--- src/rtl/moonbase_pkg.sv ---
// Shared definitions for the moonbase CPU-pin-bus to SRAM bridge.
// Covers the FSM states, the bus bit positions and the address geometry.
package moonbase_pkg;

  localparam int unsigned AddrW = 12;
  localparam int unsigned HalfW = AddrW / 2;

  localparam int unsigned BitAddrStb = 7;
  localparam int unsigned BitSel     = 6;
  localparam int unsigned BitWeN     = 5;
  localparam int unsigned BitDataStb = 4;

  typedef enum logic [1:0] {
    StIdle,
    StRead,
    StWrite
  } state_e;

  typedef struct packed {
    logic [AddrW-1:0] addr;
    logic [7:0]       data;
  } wr_req_t;

endpackage

--- src/rtl/moonbase_bus_decode.sv ---
// Registers the CPU pin bus and decodes the registered copy into one-cycle
// strobes, so nothing on the memory side sees bus_in combinationally.
module moonbase_bus_decode
  import moonbase_pkg::*;
(
  input  logic             clk,
  input  logic             rst,
  input  logic [7:0]       bus_in,
  output logic             addr_we_hi,
  output logic             addr_we_lo,
  output logic             tmp_we,
  output logic             commit,
  output logic [HalfW-1:0] addr_val,
  output logic [3:0]       nib
);

  logic [7:0] bus_q;
  logic       data_wr;
  logic       unused_stb;

  always_ff @(posedge clk or negedge rst) begin
    if (!rst) begin
      bus_q <= '0;
    end else begin
      bus_q <= bus_in;
    end
  end

  // The data strobe carries no extra meaning here; we_n alone qualifies writes.
  assign unused_stb = bus_q[BitDataStb];

  always_comb begin
    data_wr    = !bus_q[BitAddrStb] && !bus_q[BitWeN];
    addr_we_hi = bus_q[BitAddrStb] && bus_q[BitSel];
    addr_we_lo = bus_q[BitAddrStb] && !bus_q[BitSel];
    tmp_we     = data_wr && !bus_q[BitSel];
    commit     = data_wr && bus_q[BitSel];
    addr_val   = bus_q[HalfW-1:0];
    nib        = bus_q[3:0];
  end

endmodule

--- src/rtl/moonbase_sram_bridge.sv ---
// Bridges the nibble-wide CPU pin bus to a byte-wide handshaked SRAM port,
// with one buffered write, read refresh on address change and an ack timeout.
module moonbase_sram_bridge
  import moonbase_pkg::*;
#(
  parameter int unsigned ACK_TIMEOUT = 15
) (
  input  logic             clk,
  input  logic             rst,
  input  logic [7:0]       bus_in,
  output logic [3:0]       nib_out,
  output logic             mem_req,
  output logic             mem_we,
  output logic [AddrW-1:0] mem_addr,
  output logic [7:0]       mem_wdata,
  input  logic [7:0]       mem_rdata,
  input  logic             mem_ack,
  output logic             busy,
  output logic             err_overrun,
  output logic             err_timeout
);

  localparam int unsigned CntW = (ACK_TIMEOUT > 1) ? $clog2(ACK_TIMEOUT) : 1;
  localparam logic [CntW-1:0] LastCnt = CntW'(ACK_TIMEOUT - 1);

  logic             addr_we_hi, addr_we_lo, tmp_we, commit;
  logic [HalfW-1:0] addr_val;
  logic [3:0]       nib;

  state_e           state_q, state_d;
  logic [HalfW-1:0] addr_hi_q, addr_hi_d, addr_lo_q, addr_lo_d;
  logic [3:0]       tmp_q, tmp_d;
  logic [7:0]       rdata_q, rdata_d;
  logic             pend_valid_q, pend_valid_d;
  wr_req_t          pend_q, pend_d;
  logic             refresh_q, refresh_d;
  logic [CntW-1:0]  cnt_q, cnt_d;
  logic             mem_we_q, mem_we_d;
  logic [AddrW-1:0] mem_addr_q, mem_addr_d;
  logic [7:0]       mem_wdata_q, mem_wdata_d;
  logic             err_overrun_q, err_overrun_d;
  logic             err_timeout_q, err_timeout_d;

  logic [AddrW-1:0] cur_addr;
  wr_req_t          commit_req;
  logic             refresh_req;

  moonbase_bus_decode u_bus_decode (
    .clk        (clk),
    .rst        (rst),
    .bus_in     (bus_in),
    .addr_we_hi (addr_we_hi),
    .addr_we_lo (addr_we_lo),
    .tmp_we     (tmp_we),
    .commit     (commit),
    .addr_val   (addr_val),
    .nib        (nib)
  );

  always_ff @(posedge clk or negedge rst) begin
    if (!rst) begin
      state_q       <= StIdle;
      addr_hi_q     <= '0;
      addr_lo_q     <= '0;
      tmp_q         <= '0;
      rdata_q       <= '0;
      pend_valid_q  <= 1'b0;
      pend_q        <= '0;
      refresh_q     <= 1'b0;
      cnt_q         <= '0;
      mem_we_q      <= 1'b0;
      mem_addr_q    <= '0;
      mem_wdata_q   <= '0;
      err_overrun_q <= 1'b0;
      err_timeout_q <= 1'b0;
    end else begin
      state_q       <= state_d;
      addr_hi_q     <= addr_hi_d;
      addr_lo_q     <= addr_lo_d;
      tmp_q         <= tmp_d;
      rdata_q       <= rdata_d;
      pend_valid_q  <= pend_valid_d;
      pend_q        <= pend_d;
      refresh_q     <= refresh_d;
      cnt_q         <= cnt_d;
      mem_we_q      <= mem_we_d;
      mem_addr_q    <= mem_addr_d;
      mem_wdata_q   <= mem_wdata_d;
      err_overrun_q <= err_overrun_d;
      err_timeout_q <= err_timeout_d;
    end
  end

  always_comb begin
    state_d       = state_q;
    addr_hi_d     = addr_hi_q;
    addr_lo_d     = addr_lo_q;
    tmp_d         = tmp_q;
    rdata_d       = rdata_q;
    pend_valid_d  = pend_valid_q;
    pend_d        = pend_q;
    cnt_d         = cnt_q;
    mem_we_d      = mem_we_q;
    mem_addr_d    = mem_addr_q;
    mem_wdata_d   = mem_wdata_q;
    err_overrun_d = err_overrun_q;
    err_timeout_d = err_timeout_q;

    if (addr_we_hi) addr_hi_d = addr_val;
    if (addr_we_lo) addr_lo_d = addr_val;
    if (tmp_we)     tmp_d     = nib;

    // cur_addr already includes this cycle's address phase.
    cur_addr         = {addr_hi_d, addr_lo_d};
    commit_req.addr  = {addr_hi_q, addr_lo_q};
    commit_req.data  = {nib, tmp_q};
    refresh_req      = refresh_q || addr_we_hi || addr_we_lo;
    refresh_d        = refresh_req;

    unique case (state_q)
      StIdle: begin
        if (pend_valid_q || commit) begin
          state_d  = StWrite;
          mem_we_d = 1'b1;
          cnt_d    = '0;
          if (pend_valid_q) begin
            // Slot drains and refills in the same cycle if a commit arrives now.
            mem_addr_d   = pend_q.addr;
            mem_wdata_d  = pend_q.data;
            pend_valid_d = commit;
            if (commit) pend_d = commit_req;
          end else begin
            mem_addr_d  = commit_req.addr;
            mem_wdata_d = commit_req.data;
          end
        end else if (refresh_req) begin
          state_d    = StRead;
          mem_we_d   = 1'b0;
          mem_addr_d = cur_addr;
          refresh_d  = 1'b0;
          cnt_d      = '0;
        end
      end
      StRead, StWrite: begin
        if (commit) begin
          if (pend_valid_q) begin
            err_overrun_d = 1'b1;
          end else begin
            pend_valid_d = 1'b1;
            pend_d       = commit_req;
          end
        end
        if (mem_ack) begin
          state_d = StIdle;
          // Stale data is dropped; the pending refresh re-reads the new address.
          if (mem_addr_q == cur_addr) begin
            rdata_d = (state_q == StRead) ? mem_rdata : mem_wdata_q;
          end
        end else if (cnt_q == LastCnt) begin
          state_d       = StIdle;
          err_timeout_d = 1'b1;
        end else begin
          cnt_d = cnt_q + CntW'(1);
        end
      end
      default: state_d = StIdle;
    endcase
  end

  assign mem_req     = (state_q != StIdle);
  assign mem_we      = mem_we_q;
  assign mem_addr    = mem_addr_q;
  assign mem_wdata   = mem_wdata_q;
  assign busy        = (state_q != StIdle) || pend_valid_q;
  assign err_overrun = err_overrun_q;
  assign err_timeout = err_timeout_q;
  assign nib_out     = bus_in[BitSel] ? rdata_q[3:0] : rdata_q[7:4];

endmodule

--- config.mk ---
export PLATFORM = ihp-sg13g2
export DESIGN_NAME = moonbase_sram_bridge
export DESIGN_NICKNAME = d
export VERILOG_FILES = /design/src/rtl/moonbase_pkg.sv /design/src/rtl/moonbase_bus_decode.sv /design/src/rtl/moonbase_sram_bridge.sv
export SDC_FILE = /design/constraint.sdc
export NUM_CORES = 1
export LEC_CHECK = 0
export ABC_AREA = 0
export BUFFER_PORTS_ARGS = -buffer_cell sg13g2_buf_2
export CORE_MARGIN = 20
export CORE_UTILIZATION = 59
export CTS_BUF_LIST = sg13g2_buf_8
export DETAILED_ROUTE_END_ITERATION = 10
export HOLD_SLACK_MARGIN = 0.1
export PLACE_DENSITY = 0.83
export SETUP_SLACK_MARGIN = 0.2
export SYNTH_ARGS = -nofsm -noshare
export SYNTH_HDL_FRONTEND = slang
export SYNTH_HIERARCHICAL = 1
export SYNTH_SLANG_ARGS = --single-unit
--- constraint.sdc ---
create_clock -name clk -period 2.4 [get_ports clk]
set_clock_uncertainty 0.2 [all_clocks]
set_input_delay 0.12 -clock clk [delete_from_list [all_inputs] [get_ports clk]]
set_output_delay 0.12 -clock clk [all_outputs]
set_load 0.02 [all_outputs]
# Word-level counts from Yosys, hierarchy flattened

Cells that the tools add are included.

Word-level logic and storage cells: 89
Output and inout port bits: 29
Input bits: 19
ROM bits: 0
Register bits after elaboration: 83
Memories: 0
Latch bits: 0
Bits in writable memories: 0

Bitwise gates (word level): 1
Reduce and logical (&&, ||, !) cells: 26
Multiply operators: 0
Multiplexer cells: 32
$add $sub $neg: 1
Equality and inequality tests: 13
Order comparisons: 0
Shift-type cells: 0
Div/mod/pow operators: 0

Operators with widths:

| cell                | count |
|---|---|
| $mux 20             | 5 |
| $pmux 20 s2         | 1 |
| $mux 12             | 3 |
| $mux 4              | 5 |
| $mux 8              | 2 |
| $ne 2x2->1 const B  | 7 |
| $eq 12x12->1        | 1 |
| $mux 6              | 2 |
| $reduce_and 3->1    | 4 |
| $mux 2              | 4 |
| $pmux 4 s2          | 1 |
| $mux 1              | 7 |
| $ne 3x3->1 const B  | 2 |
| $reduce_and 2->1    | 3 |
| $reduce_and 6->1    | 1 |
| $reduce_bool 2->1   | 3 |
| $logic_and 1x1->1   | 5 |
| $add 4x1->4 const B | 1 |
| $eq 4x4->1 const B  | 1 |
| $logic_or 1x1->1    | 4 |
| $pmux 2 s2          | 1 |
| $reduce_and 4->1    | 1 |
| $logic_not 1->1     | 3 |
| $eq 2x1->1 const B  | 1 |
| other kinds (5)     | 5 |

# Depth between registers and ports, before layout

Gate-level depths: netlist (run 1).

Depth in word-level cells: 7
Gate-level depth with buffers: 9
Depth with buffers taken out: 7

# By module

The synthesis (run 1) kept the hierarchy.

By module, submodules not included:

| module               | seq. area each (um2) | instances | cells each | area an instance (um2) |
|---|---|---|---|---|
| moonbase_sram_bridge | 3674.2               | 1         | 316        | 6435.7 |
| moonbase_bus_decode  | 391.9                | 1         | 23         | 526.2 |

# Worst setup path after synthesis (run 1)

OpenSTA, ideal clock, no wires.

Path kind: reg2reg
Start point: register u_bus_decode.bus_q[7]
End point: register rdata_q[0]
Slack: 577 ps
Buffers on the path: 1
Cell stages (with the launch flop): 8
Data required time: 2078 ps
Period minus slack after synthesis: 1823 ps
Data arrival time: 1501 ps
Library setup time: 122 ps
Path through: dfrbpq_1 -> nor2b_1 -> buf_16 -> mux2_2 -> xnor2_1 -> nand4_1 -> nor4_2 -> mux2_1

Cells in the longest elaborated chain, start to end: 4
Elaborated cells on any way between the ends: 6
Classes of those cells: eq/ne (1); mux (2); reduce/logical (3)

RTL lines:

| what                       | RTL line                    | source |
|---|---|---|
| from (decl)                | moonbase_bus_decode.sv:17   | `logic [7:0] bus_q;` |
| from (signal assigned)     | moonbase_bus_decode.sv:25   | `bus_q <= bus_in;` |
| $logic_and 1x1->1          | moonbase_bus_decode.sv:35   | `addr_we_lo = bus_q[BitAddrStb] && !bus_q[BitSel];` |
| named net addr_we_lo       | moonbase_sram_bridge.sv:26  | `logic addr_we_hi, addr_we_lo, tmp_we, commit;` |
| $mux 6                     | moonbase_sram_bridge.sv:110 | `if (addr_we_lo) addr_lo_d = addr_val;` |
| named net addr_lo_d[1]     | moonbase_sram_bridge.sv:31  | `logic [HalfW-1:0] addr_hi_q, addr_hi_d, addr_lo_q, addr_lo_d;` |
| $eq 12x12->1               | moonbase_sram_bridge.sv:156 | `if (mem_addr_q == cur_addr) begin` |
| $reduce_and 3->1 (no line) | --                          |  |
| to (signal assigned)       | moonbase_sram_bridge.sv:81  | `rdata_q <= rdata_d;` |
| to (decl)                  | moonbase_sram_bridge.sv:33  | `logic [7:0] rdata_q, rdata_d;` |

The timed path passes the listed nets, and every way through them passes these cells.
A chain may end at the register's enable or synchronous reset.

# Worst setup path after layout (run 1)

Start point: register u_bus_decode.bus_q[6]
End point: register rdata_q[3]

Elaborated cells on any way between the ends: 7
Classes of those cells: eq/ne (1); mux (2); reduce/logical (4)

RTL lines:

| what                       | RTL line                    | source |
|---|---|---|
| $logic_and 1x1->1          | moonbase_bus_decode.sv:34   | `addr_we_hi = bus_q[BitAddrStb] && bus_q[BitSel];` |
| named net addr_we_hi       | moonbase_sram_bridge.sv:26  |  |
| $mux 6                     | moonbase_sram_bridge.sv:109 | `if (addr_we_hi) addr_hi_d = addr_val;` |
| named net addr_hi_d[4]     | moonbase_sram_bridge.sv:31  |  |
| $eq 12x12->1               | moonbase_sram_bridge.sv:156 |  |
| $reduce_and 3->1 (no line) | --                          |  |

The timed path passes the listed nets, and every way through them passes these cells.

==> flow_summary.yaml, run 1 <==
run_status:
  status: "finished with violations"
  violations: "fanout limit"
yosys:
  yosysSeqAreaShare: 0.584
  synth_nets: 358
  synth_warnings: 4
  syn_area_um2: 6960
  synth_top_area_frac: 0.584
  ys_seq_elements: 83
  synth_comb_area_leader: "multiplexers"
  synth_compound_area_frac: 0.0808
  synthCells: 339
  synth_xor_area_frac: 0.0292
  synthSimpleGateAreaFrac: 0.112
  synth_top_cell_by_area: "dfrbpq_1"
  synth_area_per_cell_um2: 20.5
  yosysUniqueCellTypes: 27
  synth_mux_area_frac: 0.151
  synth.area.top_cells: "dfrbpq_1, mux2_1, a21oi_1, nor2_1, mux2_2"
setup_path:
  r2r-start: "u_bus_decode/bus_q[6]"
  critPathKind: "flop to flop"
  endpoint_kind: "flop"
  required_ps: 2300
  r2r_setup_slack_ps: 480
  cp-start-kind: "flop"
  crit_end: "rdata_q[3]"
  cp.arrival_ps: 1830
  critPathLaunch: "u_bus_decode/bus_q[6]"
  path_max_fanout: 8
  path_cells: "and2_1, mux2_2, xnor2_1, nand4_1, nor4_2, buf_1, mux2_1"
  cp_slowest_cell: "and2_1"
  slowest_delay_ps: 250
  worstReg2RegEnd: "rdata_q[3]"
  r2r_cells: 7
final_layout:
  layout_common_cells: "dfrbpq_1, buf_2, mux2_1"
  fin_cells: 445
  drive_gt1_frac: 0.180
  layout.nets: 453
  insertedDiodeCount: 0
  syn_to_final_growth_pct: 17.7
  final_common_cell: "dfrbpq_1"
flow_run:
  drv_cap: 0
floorplan:
  initial_core_util: 0.609
  dieArea_um2: 22100
  die_h_um: 149
  core_area_um2: 11400
  fp.dieW_um: 149
  io_pins: 48
  taps: 0
  num_rows: 28
global_route:
  grt_max_degree: 17
  track_usage: 0.0773
  antenna_found_initial: 0
  grt_pass1_wl_um: 18700
  grt_pass1_vias: 2852
  gr-total-overflow: 0
power_and_ir_drop:
  pwr-share-comb: 0.229
  pwr-share-seq: 0.577
  swShare: 0.241
  pwr_density_cell_nw_per_um2: 559
  max-vdd-ir-drop_mv: 7.91
  p_total_mw: 4.58
  p_switching_mw: 1.11
  power_frac_clock: 0.194
  leakage_nw: 265
  p_int_mw: 3.47
timing:
  drv_fanout: 1
  rsz0062_at_grt: "no"
  fmax_mhz: 520
  worst_pin_slew_ps: 387
  drv_slew: 0
  finalSetupViolations: 0
  setup_ws_ps: 476
  timing.final.crit_period_ps: 1920
  fin_crit_sh: 0.802
  finalHoldViolCount: 0
  maxSlewHeadroom: 0.845
  setup_tns_ps: 0
route:
  wire_per_inst_um: 26.6
  wl_um: 11800
  wl_metal2_um: 6520
  vias: 2678
  dr.pass1.iters: 4
  wl_metal4_um: 282
  drt_iter0_markers: 130
  vias_per_cell: 6.02
  drc: 0
  wl_metal3_um: 4990
  ant_nets: 0
clocking:
  insertion_delay_ps: 230
  root_buffer: "buf_8"
  cts_max_level: 4
  clkTransAtPathRegs_ps: 30
  cts_tree: "built"
  cts_buffers: 17
  cts_buffer_depth: 2
  numClockSinks: 83
placement:
  dpl.cell_count: 395
  dp_slack_ps: 309
  dp_hpwl_um: 8660
  routabilityCongestion: 0.491
  io_buffers: 47
worst_hold_path:
  hold_class: "flop to flop"
per-stage QoR:
stage	instance area [um2]	hold WS [ps]	util
6_report	8190	108	0.717
5_1_grt	8190	124	0.717
3_3_place_gp	7390	11.2	0.647
3_5_place_dp	7390	11.2	0.647
2_1_floorplan	6960	-47.8	-
4_1_cts	8190	106	0.717
area by class of cell:
class,instances,area (um2)
flip-flops and latches,83,4070
fillers,486,3240
multi-input cells,223,2610
repair buffers,102,1010
clock buffers,17,401
clock inverters,13,70.8
inverters,7,43.5
cell usage after synthesis (all sizes together):
cell type	instances
a21oi	45
and2	2
and3	1
buf	26
dfrbpq	83
inv	7
mux2	57
nand2	3
nand2b	17
nand3	7
nand3b	1
nand4	3
nor2	39
nor2b	11
nor3	3
nor4	2
o21ai	17
or2	1
xnor2	12
xor2	2
power groups by stage:
| stage | registers [mW] | clock network (mW) | logic, mW |
|---|---|---|---|
| after global routing | 2.68 | 0.957 | 1.16 |
| after detailed placement | 2.66 | 0 | 1.02 |
| after CTS | 2.65 | 0.902 | 1.06 |
| after global placement | 2.65 | 0 | 0.985 |
| after floorplan | 2.69 | 0 | 0.616 |
| final | 2.65 | 0.889 | 1.05 |
worst min path at each step:
stage / depth (start not counted) / start / to
2_1_floorplan: 0 / bus_in[0] / u_bus_decode/bus_q[0]
5_1_grt: 1 / addr_lo_q[4] / pend_q[12]
3_3_place_gp: 1 / bus_in[4] / u_bus_decode/bus_q[4]
6_report: 1 / state_q[1] / state_q[0]
3_5_place_dp: 1 / bus_in[1] / u_bus_decode/bus_q[1]
4_1_cts: 1 / state_q[1] / state_q[0]
state kept, by name, summed over array words and instances (netlist names):
| register | cells |
|---|---|
| mem_wdata | 8 |
| pend_valid_q | 1 |
| state_q | 2 |
| u_bus_decode/bus_q | 8 |
| err_timeout | 1 |
| rdata_q | 8 |
| mem_addr | 12 |
| mem_we | 1 |
| refresh_q | 1 |
| err_overrun | 1 |
| cnt_q | 4 |
| pend_q | 20 |
| tmp_q | 4 |
| addr_lo_q | 6 |
| addr_hi_q | 6 |
routing by layer:
metal | global-route usage | up-vias | share of wire
Metal1 | - | 1422 | -
Metal2 | 0.206 | 1199 | 0.55
Metal3 | 0.115 | 52 | 0.42
Metal4 | 0 | 5 | 0.024
Metal5 | 0 | - | 0.0034
kinds of logic after synthesis:
| family | after synthesis |
|---|---|
| buf+inv | 33 |
| flops | 83 |
| mux | 57 |
| xor+xnor | 14 |
| compound gates | 62 |
| simple gates | 90 |
critical path: cells and delay by family (launching register included):
family / cells / cell delay (ps)
xor gates and xnor gates: 1 / 90
buffers and inverters: 1 / 230
DFF: 1 / 240
muxes: 2 / 460
and+or+nand+nor: 3 / 580
repair_timing:
action	in CTS	in global routing
hold endpoints to repair	29	0
hold buffers	20	0
resized for setup	0	1
setup endpoints to repair	0	8
setup buffers	0	0
(Power assumes the default switching activity.)
==> run 2: changes to the inputs <==
--- a/config.mk
+++ b/config.mk
@@ -5,14 +5,14 @@
 export SDC_FILE = /design/constraint.sdc
 export NUM_CORES = 1
 export LEC_CHECK = 0
-export ABC_AREA = 0
+export ABC_AREA = 1
 export BUFFER_PORTS_ARGS = -buffer_cell sg13g2_buf_2
 export CORE_MARGIN = 20
-export CORE_UTILIZATION = 59
+export CORE_UTILIZATION = 53
 export CTS_BUF_LIST = sg13g2_buf_8
 export DETAILED_ROUTE_END_ITERATION = 10
 export HOLD_SLACK_MARGIN = 0.1
-export PLACE_DENSITY = 0.83
+export PLACE_DENSITY = 0.79
 export SETUP_SLACK_MARGIN = 0.2
 export SYNTH_ARGS = -nofsm -noshare
 export SYNTH_HDL_FRONTEND = slang
==> constraint.sdc (replaced) <==
create_clock -name clk -period 1.54 [get_ports clk]
set_clock_uncertainty 0.2 [all_clocks]
set_input_delay 0.077 -clock clk [delete_from_list [all_inputs] [get_ports clk]]
set_output_delay 0.077 -clock clk [all_outputs]
set_load 0.02 [all_outputs]
==> flow_summary.yaml, run 2 <==
final_layout:
  regMostFlops: "pend_q"
  final_common_cell: "nand2_1"
  layout_common_cells: "nand2_1, dfrbpq_1, buf_2"
  insertedDiodeCount: 0
  finalCoreUtilization: 0.734
  layout.nets: 649
  largest_register_ffs: 20
  drive_gt1_frac: 0.259
  nFillCells: 555
  syn_to_final_growth_pct: 34.3
global_route:
  antenna_found_initial: 0
  grt_pass1_vias: 3736
  track_usage: 0.0879
  gr-total-overflow: 0
  grt_pass1_wl_um: 24100
  grt_max_degree: 17
route:
  vias_per_cell: 5.87
  wire_per_inst_um: 24.0
  wl_metal2_um: 8170
  dr.pass1.iters: 4
  ant_nets: 0
  drc: 0
  wl_um: 15400
  drt_iter0_markers: 236
  wl_metal3_um: 6240
  wl_metal4_um: 980
  vias: 3765
yosys:
  syn_area_um2: 7230
  synth_most_common_cell: "nand2_1"
  synthCells: 457
  yosysUniqueCellTypes: 28
  synth_warnings: 4
  synth.area.top_cells: "dfrbpq_1, nand2_1, o21ai_1, mux2_1, inv_1"
  ys_seq_elements: 83
  synth_area_per_cell_um2: 15.8
  synthTopCellsByCount: "nand2_1, dfrbpq_1, o21ai_1"
  synth_top_area_frac: 0.562
  synth_nets: 476
  yosysSeqAreaShare: 0.562
  synthFlopType: "dfrbpq_1"
  synth_top_cell_by_area: "dfrbpq_1"
placement:
  routabilityCongestion: 0.488
  dp_hpwl_um: 10600
  io_buffers: 47
  dp_slack_ps: -108
clocking:
  cts_buffer_depth: 2
  cts_buffers: 17
  numClockSinks: 83
  clkTransAtPathRegs_ps: 30
  cts_max_level: 4
  insertion_delay_ps: 230
  cts_tree: "built"
  root_buffer: "buf_8"
floorplan:
  core_area_um2: 13200
  num_rows: 30
  die_h_um: 157
  dieArea_um2: 24600
  taps: 0
  io_pins: 48
  fp.dieW_um: 157
  initial_core_util: 0.547
worst_hold_path:
  hold_class: "flop to flop"
  hp-start: "rdata_q[7]"
setup_path:
  cp-start-kind: "flop"
  required_ps: 1450
  endpoint_kind: "flop"
  r2r-start: "u_bus_decode/bus_q[7]"
  r2r_setup_slack_ps: -90
  critPathKind: "flop to flop"
  critPathLaunch: "u_bus_decode/bus_q[7]"
  cp.arrival_ps: 1540
  path_max_fanout: 8
timing:
  fin_crit_sh: 1.06
  drv_fanout: 1
  drv_slew: 0
  setup_tns_ps: -495
  worst_pin_slew_ps: 273
  fmax_mhz: 614
  maxSlewHeadroom: 0.891
  finalHoldViolCount: 0
  setup_ws_ps: -88.1
  finalSetupViolations: 8
  timing.final.crit_period_ps: 1630
  rsz0062_at_grt: "yes"
power_and_ir_drop:
  p_int_mw: 5.99
  p_switching_mw: 2.31
  swShare: 0.278
  pwr-share-seq: 0.491
  max-vdd-ir-drop_mv: 12.7
  leakage_nw: 304
  pwr_density_cell_nw_per_um2: 855
  power_frac_clock: 0.170
  pwr-share-comb: 0.339
run_status:
  status: "finished with violations"
  violations: "fanout limit, setup timing"
flow_run:
  drv_cap: 0
[run 2: changes by cell type in the layout (fill, tap and decap cells not counted), sizes merged, moves of 12 or more]
cell | before | now
a21oi | 45 | 8
a22oi | 0 | 12
nor2 | 39 | 22
buf | 99 | 156
o21ai | 17 | 63
nand2 | 3 | 128
mux2 | 57 | 17
inv | 20 | 70
nand3 | 7 | 22
dlygate4sd3 | 20 | 41
nand2b | 17 | 3
[run 2: repair_timing]
action,CTS,global route
resized for setup,75,6
setup buffers,21,5
pin swaps,25,14
setup endpoints to repair,52,53
hold endpoints to repair,53,1
hold buffers,40,1
[run 2: kinds of logic after synthesis]
group / synth area share
and+or+nand+nor: 0.203
AOI/OAI and AO/OA: 0.111
DFF: 0.562
buffers and inverters: 0.0770
muxes: 0.0427
xor gates and xnor gates: 0.00401
[run 2: critical path, cell delays in order, from the launching register on]
cell      delay [ps]
dfrbpq_2         200
nor2b_2          170
buf_2            120
nand2_2           70
nand3_1           70
nand2_1           70
nor2_2            80
nand2_2           80
nor2b_1           80
buf_2            110
nand2_2          130
nand2_1           80
nand2_1           60
[run 2: metrics by stage]
stage / hold WS [ps] / area (um2) / instances / total power [mW]
finish: 94.9 / 9710 / 641 / 8.30
global route: 101 / 9710 / 641 / 8.70
CTS: 100 / 9630 / 635 / 8.19
detailed placement: -31.9 / 7990 / 544 / 6.16
global placement: -31.6 / 7990 / 544 / 6.09
floorplan: -90.9 / 7280 / 457 / 5.43
[run 2: final timing paths]
path	cells past startpoint	to
setup / recovery	12	rdata_q[1]
max in group asynchronous	4	rdata_q[5]
setup reg to reg	12	rdata_q[1]
hold reg to reg	2	rdata_q[7]
min in group asynchronous	3	pend_q[11]
hold / removal	2	rdata_q[7]
[run 2: routing by layer]
layer	vias to the layer above	share of wire	GRT usage
Metal1	1890	-	-
Metal2	1695	0.53	0.237
Metal3	180	0.41	0.126
Metal4	0	0.064	0.00264
Metal5	-	0	0
[run 2: power groups by stage]
stage	logic, mW	clock network, mW	registers [mW]
after floorplan	1.29	0	4.14
after global placement	2.01	0	4.08
after detailed placement	2.07	0	4.09
after CTS	2.70	1.43	4.07
after global routing	3.06	1.52	4.12
final	2.82	1.41	4.07
[run 2: cell type report]
cell class              count  area (um2)  area share
inverters                  57         323      0.0333
clock buffers              17         401      0.0413
repair buffers            180        2050       0.211
multi-input cells         291        2790       0.288
clock inverters            13        70.8     0.00729
flip-flops and latches     83        4080       0.420
==> run 3: changes to the inputs <==
--- a/config.mk
+++ b/config.mk
@@ -8,11 +8,11 @@
 export ABC_AREA = 1
 export BUFFER_PORTS_ARGS = -buffer_cell sg13g2_buf_2
 export CORE_MARGIN = 20
-export CORE_UTILIZATION = 53
+export CORE_UTILIZATION = 50
 export CTS_BUF_LIST = sg13g2_buf_8
 export DETAILED_ROUTE_END_ITERATION = 10
 export HOLD_SLACK_MARGIN = 0.1
-export PLACE_DENSITY = 0.79
+export PLACE_DENSITY_LB_ADDON = 0.1
 export SETUP_SLACK_MARGIN = 0.2
 export SYNTH_ARGS = -nofsm -noshare
 export SYNTH_HDL_FRONTEND = slang
==> constraint.sdc (replaced) <==
create_clock -name clk -period 1.54 [get_ports clk]
set_clock_uncertainty 0.2 [all_clocks]
set_input_delay 0.077 -clock clk [delete_from_list [all_inputs] [get_ports clk]]
set_output_delay 0.077 -clock clk [all_outputs]
set_load 0.1 [all_outputs]
==> flow_summary.yaml, run 3 (synthesis results as in run 2) <==
run_status:
  status: "finished with violations"
  violations: "fanout limit, setup timing"
route:
  wl_metal2_um: 7860
  wire_per_inst_um: 22.6
  wl_um: 14400
  drt_iter0_markers: 155
  dr.pass1.iters: 4
  vias: 3511
  ant_nets: 0
  vias_per_cell: 5.51
  wl_metal4_um: 140
  top_layer_used: "Metal5"
  wl_metal3_um: 6400
  drc: 0
global_route:
  gr-total-overflow: 0
  track_usage: 0.0770
  grt_pass1_vias: 3644
  antenna_found_initial: 0
  grt_pass1_wl_um: 22700
  grt_max_degree: 17
final_layout:
  layout_common_cells: "nand2_1, dfrbpq_1, inv_1"
  insertedDiodeCount: 0
  largest_register_ffs: 20
  fin_cells: 637
  drive_gt1_frac: 0.264
  regMostFlops: "pend_q"
  nFillCells: 672
  layout.nets: 643
  final_common_cell: "nand2_1"
  syn_to_final_growth_pct: 35.5
clocking:
  cts_buffer_depth: 2
  clkTransAtPathRegs_ps: 30
  cts_buffers: 17
  cts_tree: "built"
  root_buffer: "buf_8"
  insertion_delay_ps: 230
  numClockSinks: 83
  cts_max_level: 4
floorplan:
  die_h_um: 160
  num_rows: 31
  taps: 0
  dieArea_um2: 25700
  io_pins: 48
  core_area_um2: 14100
  fp.dieW_um: 160
  initial_core_util: 0.514
power_and_ir_drop:
  leakage_nw: 343
  max-vdd-ir-drop_mv: 17.8
  pwr_density_cell_nw_per_um2: 941
  p_total_mw: 9.23
setup_path:
  endpoint_kind: "flop"
  path_cells: "nor2b_2, inv_4, nand2_2, nand2_2, nand2_1, nand2_1, nor2_2, nand2_2, nor2b_2, buf_2, nand2_2, buf_2, nand2_2, nand2_1"
  r2r_setup_slack_ps: -10
  cp_slowest_cell: "dfrbpq_2"
  r2r-start: "u_bus_decode/bus_q[7]"
  slowest_delay_ps: 190
  required_ps: 1450
  cpMostUsedCell: "nand2_2"
  cp.arrival_ps: 1460
  cp-start-kind: "flop"
  critPathKind: "flop to flop"
  r2r_cells: 14
  path_max_fanout: 6
  worstReg2RegEnd: "rdata_q[7]"
timing:
  maxSlewHeadroom: 0.884
  drv_slew: 0
  fin_crit_sh: 1.01
  timing.final.crit_period_ps: 1550
  finalSetupViolations: 3
  rsz0062_at_grt: "yes"
  finalHoldViolCount: 0
  drv_fanout: 1
  setup_ws_ps: -10.7
  fmax_mhz: 645
  worst_pin_slew_ps: 291
placement:
  dpl.cell_count: 527
  routabilityCongestion: 0.494
  io_buffers: 47
  dp_slack_ps: -96.7
  dp_hpwl_um: 9960
worst_hold_path:
  whs_path_depth: 2
  hold_class: "flop to flop"
  hold_end: "pend_q[4]"
  hp-start: "pend_q[4]"
flow_run:
  drv_cap: 0
run 3: cell count changes in the layout (fill, tap and decap cells not counted), sizes merged:
cell,before,now
dlygate4sd3,41,45
inv,70,72
buf,156,146
run 3: worst max-delay path by stage:
stage / from / end / slack (ps)
3_5_place_dp: u_bus_decode/bus_q[7] / rdata_q[6] / -100
3_3_place_gp: u_bus_decode/bus_q[7] / rdata_q[1] / -60
5_1_grt: u_bus_decode/bus_q[7] / rdata_q[3] / -110
4_1_cts: u_bus_decode/bus_q[7] / rdata_q[3] / 20
6_report: u_bus_decode/bus_q[7] / rdata_q[7] / -10
2_1_floorplan: u_bus_decode/bus_q[7] / rdata_q[0] / 150
run 3: final cells by class:
cell class	instances	area (um2)	area share
timing repair buffer	174	2140	0.218
clock buffer	17	401	0.0409
multi-input combinational	291	2760	0.282
sequential	83	4090	0.417
clock inverter	15	81.6	0.00833
inverter	57	332	0.0339
run 3: through the flow:
| stage | hold slack [ps] | utilization | area [um2] | setup TNS, ps |
|---|---|---|---|---|
| 3_3_place_gp | -32.0 | 0.563 | 7920 | -457 |
| 3_5_place_dp | -31.7 | 0.563 | 7920 | -744 |
| 5_1_grt | 104 | 0.697 | 9800 | -943 |
| 4_1_cts | 99.7 | 0.687 | 9650 | 0 |
| 2_1_floorplan | -90.9 | - | 7310 | 0 |
| 6_report | 93.0 | 0.697 | 9800 | -14.7 |
run 3: worst max-delay path, delay by kind of cell (launching register included):
kind / cells / cell delay (ps)
buf+inv: 3 / 280
simple gates: 11 / 750
flops: 1 / 190
run 3: what timing repair did:
item | CTS | global route
resized for setup | 64 | 10
hold buffers | 43 | 2
setup endpoints to repair | 50 | 55
setup buffers | 28 | 5
hold endpoints to repair | 46 | 2
pin swaps | 11 | 11
run 3: per-layer routing:
metal   GRT usage  vias up
Metal2      0.190     1586
Metal1          -     1885
Metal4          0        2
Metal5          0        -
Metal3      0.126       38
run 3: report_power, final:
group / switching [mW] / total (mW) / internal (mW)
Sequential: 0.270 / 4.09 / 3.82
Clock: 0.586 / 1.42 / 0.833
Combinational: 2.22 / 3.72 / 1.50
Total: 3.07 / 9.23 / 6.15
